File: config.mk
export PLATFORM = asap7
export DESIGN_NAME = seg7_scan_driver
export DESIGN_NICKNAME = d
export VERILOG_FILES = /design/src/rtl/seg7_scan_driver.sv
export SDC_FILE = /design/constraint.sdc
export NUM_CORES = 1
export LEC_CHECK = 0
export ABC_AREA = 1
export BUFFER_PORTS_ARGS = -buffer_cell BUFx2_ASAP7_75t_R
export CORE_UTILIZATION = 40
export CORNER = WC
export CTS_CLUSTER_DIAMETER = 40
export CTS_CLUSTER_SIZE = 12
export DETAILED_ROUTE_END_ITERATION = 8
export PLACE_DENSITY_LB_ADDON = 0.2
export SLEW_MARGIN = 10
export SYNTH_ARGS = -nofsm -noshare
export SYNTH_HDL_FRONTEND = slang
export SYNTH_SLANG_ARGS = --single-unit
export TNS_END_PERCENT = 1
File: constraint.sdc
# times in ps, capacitances in fF
create_clock -name clk -period 680 [get_ports clk]
set_clock_uncertainty 10 [all_clocks]
set_input_delay 136 -clock clk [delete_from_list [all_inputs] [get_ports clk]]
set_output_delay 136 -clock clk [all_outputs]
set_load 5 [all_outputs]
File: src/rtl/seg7_scan_driver.sv
// seg7_scan_driver: four-digit multiplexed seven-segment scan driver.
// A synchronised rising edge of refresh_in advances the scan by one digit.
// Each digit switch is followed by an all-off blank interval.
// The digit shown is snapshotted at the strobe, so later input changes cannot tear it.
// Optional feature macro: SEG7_COLON_BLINK_EN gates the digit 2 dp with a 1 Hz phase.
module seg7_scan_driver #(
    parameter int BLANK_CYCLES   = 16,
    parameter bit SEG_ACTIVE_LOW = 1'b1,
    parameter bit AN_ACTIVE_LOW  = 1'b1
) (
    input  logic        clk,
    input  logic        rst,
    input  logic        refresh_in,
    input  logic [15:0] digits,
    input  logic [3:0]  dp_mask,
    input  logic        lz_blank,
    output logic [3:0]  an,
    output logic [6:0]  seg,
    output logic        dp,
    output logic        frame_done
);

    typedef enum logic [1:0] {
        ST_IDLE,
        ST_BLANK,
        ST_SHOW
    } state_t;

    localparam logic [7:0] CNT_LOAD = (BLANK_CYCLES == 0) ? 8'd0 : 8'(BLANK_CYCLES - 1);
    localparam logic [3:0] AN_OFF   = AN_ACTIVE_LOW  ? 4'hF  : 4'h0;
    localparam logic [6:0] SEG_OFF  = SEG_ACTIVE_LOW ? 7'h7F : 7'h00;
    localparam logic       DP_OFF   = SEG_ACTIVE_LOW;

    logic       sync1_q, sync1_d, sync2_q, sync2_d, sync3_q, sync3_d;
    logic       strobe_q, strobe_d;
    state_t     state_q, state_d;
    logic [1:0] idx_q, idx_d;
    logic [7:0] cnt_q, cnt_d;
    logic [3:0] snap_nib_q, snap_nib_d;
    logic       snap_dp_q, snap_dp_d;
    logic       snap_lz_q, snap_lz_d;
    logic [3:0] an_q, an_d;
    logic [6:0] seg_q, seg_d;
    logic       dp_q, dp_d;
    logic       frame_done_q, frame_done_d;
    logic [3:0] an_lit;
    logic [6:0] seg_lit;
    logic       dp_lit;
    logic       dp_gate;

    // Active-high glyph for a nibble; non-BCD values show a dash.
    function automatic logic [6:0] glyph(input logic [3:0] nib);
        case (nib)
            4'd0:    glyph = 7'h3F;
            4'd1:    glyph = 7'h06;
            4'd2:    glyph = 7'h5B;
            4'd3:    glyph = 7'h4F;
            4'd4:    glyph = 7'h66;
            4'd5:    glyph = 7'h6D;
            4'd6:    glyph = 7'h7D;
            4'd7:    glyph = 7'h07;
            4'd8:    glyph = 7'h7F;
            4'd9:    glyph = 7'h6F;
            default: glyph = 7'h40;
        endcase
    endfunction

    // Two-flop synchroniser followed by a registered rising-edge detect.
    always_comb begin
        sync1_d  = refresh_in;
        sync2_d  = sync1_q;
        sync3_d  = sync2_q;
        strobe_d = sync2_q & ~sync3_q;
    end

`ifdef SEG7_COLON_BLINK_EN
    logic [8:0] scnt_q, scnt_d;
    logic       phase_q, phase_d;

    // Strobe counter 0..499; the blink phase flips on each wrap.
    always_comb begin
        scnt_d  = scnt_q;
        phase_d = phase_q;
        if (strobe_q) begin
            if (scnt_q == 9'd499) begin
                scnt_d  = '0;
                phase_d = ~phase_q;
            end else begin
                scnt_d = scnt_q + 9'd1;
            end
        end
    end

    // Blink phase register (starts lit).
    always_ff @(posedge clk or posedge rst) begin
        if (rst) begin
            scnt_q  <= '0;
            phase_q <= 1'b1;
        end else begin
            scnt_q  <= scnt_d;
            phase_q <= phase_d;
        end
    end

    assign dp_gate = (idx_d != 2'd2) | phase_q;
`else
    assign dp_gate = 1'b1;
`endif

    // State register plus synchroniser, snapshot and output registers.
    always_ff @(posedge clk or posedge rst) begin
        if (rst) begin
            sync1_q      <= 1'b0;
            sync2_q      <= 1'b0;
            sync3_q      <= 1'b0;
            strobe_q     <= 1'b0;
            state_q      <= ST_IDLE;
            idx_q        <= '0;
            cnt_q        <= '0;
            snap_nib_q   <= '0;
            snap_dp_q    <= 1'b0;
            snap_lz_q    <= 1'b0;
            an_q         <= AN_OFF;
            seg_q        <= SEG_OFF;
            dp_q         <= DP_OFF;
            frame_done_q <= 1'b0;
        end else begin
            sync1_q      <= sync1_d;
            sync2_q      <= sync2_d;
            sync3_q      <= sync3_d;
            strobe_q     <= strobe_d;
            state_q      <= state_d;
            idx_q        <= idx_d;
            cnt_q        <= cnt_d;
            snap_nib_q   <= snap_nib_d;
            snap_dp_q    <= snap_dp_d;
            snap_lz_q    <= snap_lz_d;
            an_q         <= an_d;
            seg_q        <= seg_d;
            dp_q         <= dp_d;
            frame_done_q <= frame_done_d;
        end
    end

    // Next state: a strobe advances the digit and restarts the blank interval from any state.
    always_comb begin
        state_d      = state_q;
        idx_d        = idx_q;
        cnt_d        = cnt_q;
        snap_nib_d   = snap_nib_q;
        snap_dp_d    = snap_dp_q;
        snap_lz_d    = snap_lz_q;
        frame_done_d = 1'b0;
        if (strobe_q) begin
            idx_d        = (state_q == ST_IDLE) ? 2'd0 : idx_q + 2'd1;
            frame_done_d = (state_q != ST_IDLE) && (idx_q == 2'd3);
            state_d      = (BLANK_CYCLES == 0) ? ST_SHOW : ST_BLANK;
            cnt_d        = CNT_LOAD;
            snap_nib_d   = digits[{idx_d, 2'b00} +: 4];
            snap_dp_d    = dp_mask[idx_d] & dp_gate;
            snap_lz_d    = lz_blank && (idx_d == 2'd3) && (snap_nib_d == 4'd0);
        end else if (state_q == ST_BLANK) begin
            if (cnt_q == 8'd0) begin
                state_d = ST_SHOW;
            end else begin
                cnt_d = cnt_q - 8'd1;
            end
        end
    end

    // Outputs: computed from the next state so the registered outputs line up with the state.
    always_comb begin
        an_lit  = '0;
        seg_lit = '0;
        dp_lit  = 1'b0;
        if (state_d == ST_SHOW) begin
            an_lit  = 4'b0001 << idx_d;
            seg_lit = snap_lz_d ? 7'h00 : glyph(snap_nib_d);
            dp_lit  = snap_dp_d;
        end
        an_d  = AN_ACTIVE_LOW  ? ~an_lit  : an_lit;
        seg_d = SEG_ACTIVE_LOW ? ~seg_lit : seg_lit;
        dp_d  = SEG_ACTIVE_LOW ? ~dp_lit  : dp_lit;
    end

    assign an         = an_q;
    assign seg        = seg_q;
    assign dp         = dp_q;
    assign frame_done = frame_done_q;

endmodule

==> results of run 1 <==
[synthesized netlist by cell type, drive strengths merged]
library cell,instances,area [um2]
NAND2,27,2.54
OR3,4,0.350
OR4,1,0.102
XOR2,3,0.496
DFFASRHQN,35,13.3
OAI21,17,1.98
OR2,1,0.0875
NAND3,13,2.08
NOR2,26,2.33
AND3,5,0.437
OA21,2,0.204
BUF,11,1.50
AOI211,4,0.700
TIEHI,1,0.0437
AOI21,27,3.15
INV,52,2.35
AO21,10,0.875
OA211,2,0.233
XNOR2,1,0.160
NOR3,2,0.452
AND2,8,0.700
AND4,1,0.102
[layer usage]
layer | track usage, % | routed length [um]
M7 | 0 | 0
M6 | 0 | 0
M5 | 1.88 | 14
M4 | 2.26 | 47
M3 | 10.7 | 244
M2 | 13.4 | 234
[sequential cells by signal (all words and copies together), names as in the netlist]
name,flops
sync1_q,1
cnt_q,8
idx_q,2
snap_lz_q,1
dp,1
frame_done,1
state_q,2
sync3_q,1
sync2_q,1
strobe_q,1
snap_dp_q,1
seg,7
an,4
snap_nib_q,4
[cell type report]
cell class              instances  area [um2]  area share, %
multi-input cells             154        17.0           42.4
repair buffers                 43        3.13           7.83
flip-flops and latches         35        13.3           33.2
inverters                      52        2.36           5.90
tie cells                      35        1.53           3.83
clock buffers                   7       0.744           1.86
well taps                      66        1.92           4.81
clock inverters                 1      0.0729          0.182
[through the flow]
step / setup WS, ps / utilization [%] / hold WS (ps)
floorplan: 186 / - / 57.2
global placement: 94.5 / 47.9 / 58.8
detailed placement: 88.3 / 47.9 / 59.2
CTS: 81.7 / 48.9 / 37.6
global route: 54.9 / 48.9 / 33.2
finish: 84.4 / 48.9 / 40.7
[worst max-delay path, stage by stage, from the launching register on]
cell and delay, ps:
DFFASRHQNx1_ASAP7_75t_R 145, NAND2x2_ASAP7_75t_R 84, BUFx2_ASAP7_75t_R 80, NAND3x1_ASAP7_75t_R 33, AOI21x1_ASAP7_75t_R 26, NOR2x1_ASAP7_75t_R 29
AOI21x1_ASAP7_75t_R 54, OA21x2_ASAP7_75t_R 64, NAND2x1_ASAP7_75t_R 18, NAND2x1_ASAP7_75t_R 19
[kinds of logic (layout without fill, tap and decap cells)]
family / after synthesis / after routing / synth area share [%]
flops: 35 / 35 / 38.9
other cells: 1 / 35 / 0.128
buf+inv: 63 / 103 / 11.3
xor+xnor: 4 / 4 / 1.92
compound gates: 62 / 62 / 20.9
simple gates: 88 / 88 / 26.9
[power groups by stage]
| stage | clock (mW) | sequential, mW | combinational (mW) |
|---|---|---|---|
| 6_report | 0.0312 | 0.0697 | 0.152 |
| 5_1_grt | 0.0333 | 0.0709 | 0.162 |
| 4_1_cts | 0.0318 | 0.0698 | 0.153 |
| 3_5_place_dp | 0 | 0.0710 | 0.153 |
| 3_3_place_gp | 0 | 0.0709 | 0.153 |
| 2_1_floorplan | 0 | 0.0677 | 0.150 |
[path summary, 6_finish.rpt]
| path | startpoint | to | slack (ps) |
|---|---|---|---|
| max in group asynchronous | rst | seg[0] | 409 |
| worst max-delay path | state_q[0] | seg[1] | 84 |
| worst min register to register | sync1_q | sync2_q | 57 |
| worst min-delay path | refresh_in | sync1_q | 41 |
| worst max register to register | state_q[0] | seg[1] | 84 |
| min in group asynchronous | rst | frame_done | 73 |
==> impl_table.tex, run 1 <==
\begin{tabular}{lr}
\hline
Metric & Value \\
\hline
\multicolumn{2}{l}{\textbf{Drt}} \\
\quad Routed via count divided by cell count & 5.40 \\
\quad Routed wire length per instance & 1.37 um \\
\quad Total Routed Length & 540 um \\
\quad Post-route antenna net violation count & 0 \\
\quad DRC errors left & 0 \\
\quad Vias after detailed routing & 2122 \\
\quad Count of TritonRoute iterations in the first routing pass & 2 \\
\quad Initial DRC count & 20 \\
\multicolumn{2}{l}{\textbf{Timing}} \\
\quad Final period util & 87.6\% \\
\quad Rel. slew slack & 38.6\% \\
\quad Summed negative setup slack over all endpoints & 0 ps \\
\quad Setup repair after global routing missed its margin & false \\
\quad Number of setup violations in the final report & 0 \\
\quad Fmax achieved & 1680 MHz \\
\quad Count of final hold-check violations & 0 \\
\quad Time the final worst path needs with I/O delays and setup & 596 ps \\
\quad Worst-margin pin slew & 196 ps \\
\quad Final max-slew violation count & 0 \\
\multicolumn{2}{l}{\textbf{Final layout}} \\
\quad Fraction of layout cells with a size suffix above 1 & 23.2\% \\
\quad Final nets & 350 \\
\quad Fin cells & 393 \\
\quad Ant. Diodes & 0 \\
\quad Most frequent cells in the layout & INVx1\_ASAP7\_75t\_R, BUFx2\_ASAP7\_75t\_R, DFFASRHQNx1\_ASAP7\_75t\_R, TIEHIx1\_ASAP7\_75t\_R, AOI21x1\_ASAP7\_75t\_R \\
\quad Area delta synth->final & 17.2\% \\
\quad Post-route cell area & 40.0 um2 \\
\quad Layout fillers & 490 \\
\multicolumn{2}{l}{\textbf{Place}} \\
\quad GP Congestion & 0.515 \\
\quad Cell count after placement & 385 \\
\quad Number of buffers inserted by port buffering & 36 \\
\quad Cell area reported after detailed placement & 39.2 um2 \\
\quad Post-detail-place hpwl & 438 um \\
\multicolumn{2}{l}{\textbf{Pwr}} \\
\quad Clock network fraction of design power & 12.3\% \\
\quad Standby leakage power & 358 nW \\
\quad Maximum resistive drop on vdd & 1.64 mV \\
\quad Internal power summed over all cells & 0.128 mW \\
\quad Logic pwr share & 60.1\% \\
\quad Switching fraction of total power & 49.1\% \\
\quad Net switching power of the design & 0.124 mW \\
\quad Areal power density over the cells & 6320 nW/um2 \\
\quad Total Power Consumption & 0.253 mW \\
\quad Sequential share of power & 27.5\% \\
\multicolumn{2}{l}{\textbf{Global route}} \\
\quad Largest net degree at the start of global routing & 21 \\
\quad Wire length of the first global-routing pass & 943 um \\
\quad Final global-route overflow total & 0 \\
\quad Via count of the first global-routing pass & 2065 \\
\quad Overall track demand over capacity in global routing & 5.75\% \\
\multicolumn{2}{l}{\textbf{Clocking}} \\
\quad CTS tree & done \\
\quad Buffer depth of the longest clock path & 2 \\
\quad Clk sinks & 35 \\
\quad Clock Latency Late Sink & 77 ps \\
\quad Buffers inserted during post-CTS setup optimization & 0 \\
\quad Number of buffers created by CTS & 5 \\
\quad Hold buffer count at cts & 0 \\
\quad CTS-repair resized insts & 0 \\
\quad Clock-pin slew of the registers on the worst-case setup and hold paths & 53 ps \\
\quad CTS root buffer & BUFx2\_ASAP7\_75t\_R \\
\quad Maximum level of the CTS H-tree & 2 \\
\multicolumn{2}{l}{\textbf{Setup path}} \\
\quad Critical Path Source Type & flop \\
\quad Maximum fanout count along the critical path & 14 \\
\quad Data arrival, critical path & 635 ps \\
\quad Crit path required time & 719 ps \\
\quad Setup Crit Path Kind & flop to flop \\
\quad Cell depth of the worst flop-to-flop path & 9 \\
\quad Endpoint kind of the worst setup timing path & flop \\
\multicolumn{2}{l}{\textbf{Synthesis}} \\
\quad Number of warnings printed during yosys synthesis & 1 \\
\quad Post-synthesis average cell area & 0.135 um2 \\
\quad Number of instances in the synthesized netlist & 253 \\
\quad Post-Syn Area & 34.1 um2 \\
\quad Count of different cell masters after synthesis & 31 \\
\quad Portion of the post-synthesis area used by sequential elements & 38.9\% \\
\quad FF+latch count, synth & 35 \\
\multicolumn{2}{l}{\textbf{Die}} \\
\quad Top Ports & 37 \\
\quad Chip width & 11.2 um \\
\quad Die Area & 126 um2 \\
\quad Chip height & 11.2 um \\
\quad Core footprint & 81.8 um2 \\
\quad Effective utilization at floorplan & 41.7\% \\
\quad Number of core rows & 33 \\
\multicolumn{2}{l}{\textbf{Run status}} \\
\quad Status & finished clean \\
\multicolumn{2}{l}{\textbf{Min path}} \\
\quad Hold WC Path Type & input pin to flop \\
\quad Cells on Worst Hold Path & 1 \\
\multicolumn{2}{l}{\textbf{Run}} \\
\quad Max\_cap viols & 0 \\
\hline
\end{tabular}
(Power assumes the default switching activity.)
==> run 2: changes to the inputs <==
==> constraint.sdc (replaced) <==
# times in ps, capacitances in fF
create_clock -name clk -period 760 [get_ports clk]
set_clock_uncertainty 10 [all_clocks]
set_input_delay 152 -clock clk [delete_from_list [all_inputs] [get_ports clk]]
set_output_delay 152 -clock clk [all_outputs]
set_load 5 [all_outputs]
==> run 2 against run 1 <==
- register-to-register slack improved by 40 ps
- first-iteration DRC count increased by 65%
- via count is 2.6% higher
- sequential share of layout area up 0.21 points
- core utilization fell by 0.30 points
- sequential power shrank 8.6%
- highest routed layer unchanged
==> impl_table.tex, run 2 (synthesized netlist as in run 1, its figures left out) <==
\begin{tabular}{lr}
\hline
Metric & Value \\
\hline
\multicolumn{2}{l}{\textbf{Timing}} \\
\quad Count of final hold-check violations & 0 \\
\quad Final period util & 83.6\% \\
\quad Setup repair after global routing missed its margin & false \\
\quad Rel. slew slack & 33.5\% \\
\quad Number of setup violations in the final report & 0 \\
\quad Final max-slew violation count & 0 \\
\quad Time the final worst path needs with I/O delays and setup & 636 ps \\
\quad Smallest hold slack & 58.5 ps \\
\quad Worst-margin pin slew & 213 ps \\
\quad Summed negative setup slack over all endpoints & 0 ps \\
\quad Fmax achieved & 1570 MHz \\
\multicolumn{2}{l}{\textbf{Setup path}} \\
\quad Cell-by-cell listing of the critical path & NAND2x2, NAND2x2, OAI21x1, NAND2x1, AOI21x1, AOI21x1, NOR3x2, NAND2x1 \\
\quad Maximum fanout count along the critical path & 20 \\
\quad Worst setup slack for register-to-register paths & 124 ps \\
\quad Cell depth of the worst flop-to-flop path & 8 \\
\quad Setup Crit Path Kind & flop to flop \\
\quad Crit path required time & 797 ps \\
\quad CP max-delay cell & DFFASRHQNx1\_ASAP7\_75t\_R \\
\quad Destination of the worst register-to-register timing path & seg[5] \\
\quad Endpoint kind of the worst setup timing path & flop \\
\quad Data arrival, critical path & 673 ps \\
\quad Worst path max stage delay & 160 ps \\
\quad Worst path bufs/invs & 0 \\
\quad Startpoint of the worst register-to-register path & state\_q[0] \\
\quad Critical Path Source Type & flop \\
\quad Cell type group with the largest total delay on the critical path & simple AND/OR/NAND/NOR gates \\
\multicolumn{2}{l}{\textbf{Drt}} \\
\quad M2 wire length & 236 um \\
\quad Routed wire length per instance & 1.42 um \\
\quad Count of TritonRoute iterations in the first routing pass & 2 \\
\quad DRC errors left & 0 \\
\quad Routed via count divided by cell count & 5.58 \\
\quad Post-route antenna net violation count & 0 \\
\quad Total Routed Length & 555 um \\
\quad Initial DRC count & 33 \\
\quad Uppermost routed layer & M5 \\
\quad M3 Wirelength & 244 um \\
\quad Vias after detailed routing & 2177 \\
\quad WL M4 & 58 um \\
\multicolumn{2}{l}{\textbf{Die}} \\
\quad Core footprint & 81.8 um2 \\
\quad Die Area & 126 um2 \\
\quad Chip height & 11.2 um \\
\quad Top Ports & 37 \\
\quad Number of core rows & 33 \\
\quad Chip width & 11.2 um \\
\quad Effective utilization at floorplan & 41.7\% \\
\multicolumn{2}{l}{\textbf{Clocking}} \\
\quad Buffer depth of the longest clock path & 2 \\
\quad Hold buffer count at cts & 0 \\
\quad CTS root buffer & BUFx2\_ASAP7\_75t\_R \\
\quad CTS-repair resized insts & 0 \\
\quad CTS tree & done \\
\quad Maximum level of the CTS H-tree & 2 \\
\quad Buffers inserted during post-CTS setup optimization & 0 \\
\quad Clock Latency Late Sink & 77 ps \\
\quad Number of buffers created by CTS & 5 \\
\quad Clk sinks & 35 \\
\quad Clock-pin slew of the registers on the worst-case setup and hold paths & 48 ps \\
\multicolumn{2}{l}{\textbf{Place}} \\
\quad Number of buffers inserted by port buffering & 36 \\
\quad GP Congestion & 0.513 \\
\quad Post-detail-place hpwl & 447 um \\
\multicolumn{2}{l}{\textbf{Final layout}} \\
\quad Final core occ & 48.6\% \\
\quad Area delta synth->final & 16.5\% \\
\quad Leading cell type in the layout, fill and taps excluded & INVx1\_ASAP7\_75t\_R \\
\quad Fraction of layout cells with a size suffix above 1 & 22.5\% \\
\quad Top reg by flops & cnt\_q \\
\quad Ant. Diodes & 0 \\
\quad Flip-flop count of the largest register after layout & 8 \\
\quad Most frequent cells in the layout & INVx1\_ASAP7\_75t\_R, BUFx2\_ASAP7\_75t\_R, DFFASRHQNx1\_ASAP7\_75t\_R, TIEHIx1\_ASAP7\_75t\_R, AOI21x1\_ASAP7\_75t\_R \\
\quad Final nets & 347 \\
\multicolumn{2}{l}{\textbf{Global route}} \\
\quad Largest net degree at the start of global routing & 25 \\
\quad Wire length of the first global-routing pass & 955 um \\
\quad Via count of the first global-routing pass & 2063 \\
\quad Final global-route overflow total & 0 \\
\quad Overall track demand over capacity in global routing & 5.84\% \\
\multicolumn{2}{l}{\textbf{Min path}} \\
\quad Hold WC Path Type & input pin to flop \\
\quad Hold Path End & sync1\_q \\
\quad Cells on Worst Hold Path & 1 \\
\quad Hold path startpoint & refresh\_in \\
\multicolumn{2}{l}{\textbf{Pwr}} \\
\quad Standby leakage power & 352 nW \\
\quad Net switching power of the design & 0.110 mW \\
\quad Switching fraction of total power & 49.0\% \\
\quad Clock network fraction of design power & 12.0\% \\
\quad Maximum resistive drop on vdd & 1.23 mV \\
\quad Internal power summed over all cells & 0.114 mW \\
\quad Sequential share of power & 28.4\% \\
\quad Logic pwr share & 59.6\% \\
\quad Areal power density over the cells & 5630 nW/um2 \\
\multicolumn{2}{l}{\textbf{Run status}} \\
\quad Status & finished clean \\
\multicolumn{2}{l}{\textbf{Run}} \\
\quad Max\_cap viols & 0 \\
\hline
\end{tabular}
[run 2: cell types whose count changed in the layout (fill, tap and decap cells not counted)]
cell and change:
BUFx10_ASAP7_75t_R -1, BUFx2_ASAP7_75t_R -2, BUFx8_ASAP7_75t_R +1, INVx3_ASAP7_75t_R -1
[run 2: area by class of cell]
type / instances / area (um2)
clock buffers: 8 / 0.787
fillers: 491 / 42.0
inverters: 52 / 2.36
multi-input cells: 154 / 17.0
flip-flops and latches: 35 / 13.3
well taps: 66 / 1.92
tie cells: 35 / 1.53
repair buffers: 40 / 2.92
[run 2: power by group through the flow]
| stage | clock (mW) | combinational (mW) | sequential, mW |
|---|---|---|---|
| 4_1_cts | 0.0274 | 0.134 | 0.0637 |
| 3_3_place_gp | 0 | 0.134 | 0.0647 |
| 6_report | 0.0268 | 0.134 | 0.0637 |
| 3_5_place_dp | 0 | 0.134 | 0.0648 |
| 2_1_floorplan | 0 | 0.134 | 0.0606 |
| 5_1_grt | 0.0288 | 0.142 | 0.0645 |
[run 2: per-stage QoR]
| stage | cell area (um2) | instances | worst slack, ps | total power, mW |
|---|---|---|---|---|
| final | 39.8 | 390 | 124 | 0.224 |
| after global routing | 39.8 | 390 | 95.8 | 0.235 |
| after detailed placement | 39.0 | 382 | 136 | 0.199 |
| after floorplan | 35.6 | 287 | 266 | 0.195 |
| after global placement | 39.0 | 382 | 145 | 0.199 |
| after CTS | 39.8 | 390 | 127 | 0.226 |
[run 2: per-layer routing]
layer | track usage [%] | vias up
M7 | 0 | -
M6 | 0 | 0
M5 | 2.04 | 0
M4 | 2.55 | 13
M3 | 10.4 | 88
M2 | 13.9 | 1183
M1 | - | 893
[run 2: worst reg2reg max path: stages (launching register included)]
cell	delay, ps
DFFASRHQNx1_ASAP7_75t_R	160
NAND2x2_ASAP7_75t_R	107
NAND2x2_ASAP7_75t_R	98
OAI21x1_ASAP7_75t_R	37
NAND2x1_ASAP7_75t_R	32
AOI21x1_ASAP7_75t_R	45
AOI21x1_ASAP7_75t_R	46
NOR3x2_ASAP7_75t_R	45
NAND2x1_ASAP7_75t_R	26
[run 2: how the worst max path moves through the flow]
stage          startpoint      to  slack (ps)  cells after the start
2_1_floorplan    idx_q[0]  seg[1]         266                     10
3_3_place_gp   state_q[0]  seg[4]         145                      8
3_5_place_dp   state_q[0]  seg[5]         136                      8
4_1_cts        state_q[0]  seg[5]         127                      8
5_1_grt        state_q[0]  seg[3]          96                      8
6_report       state_q[0]  seg[5]         124                      8
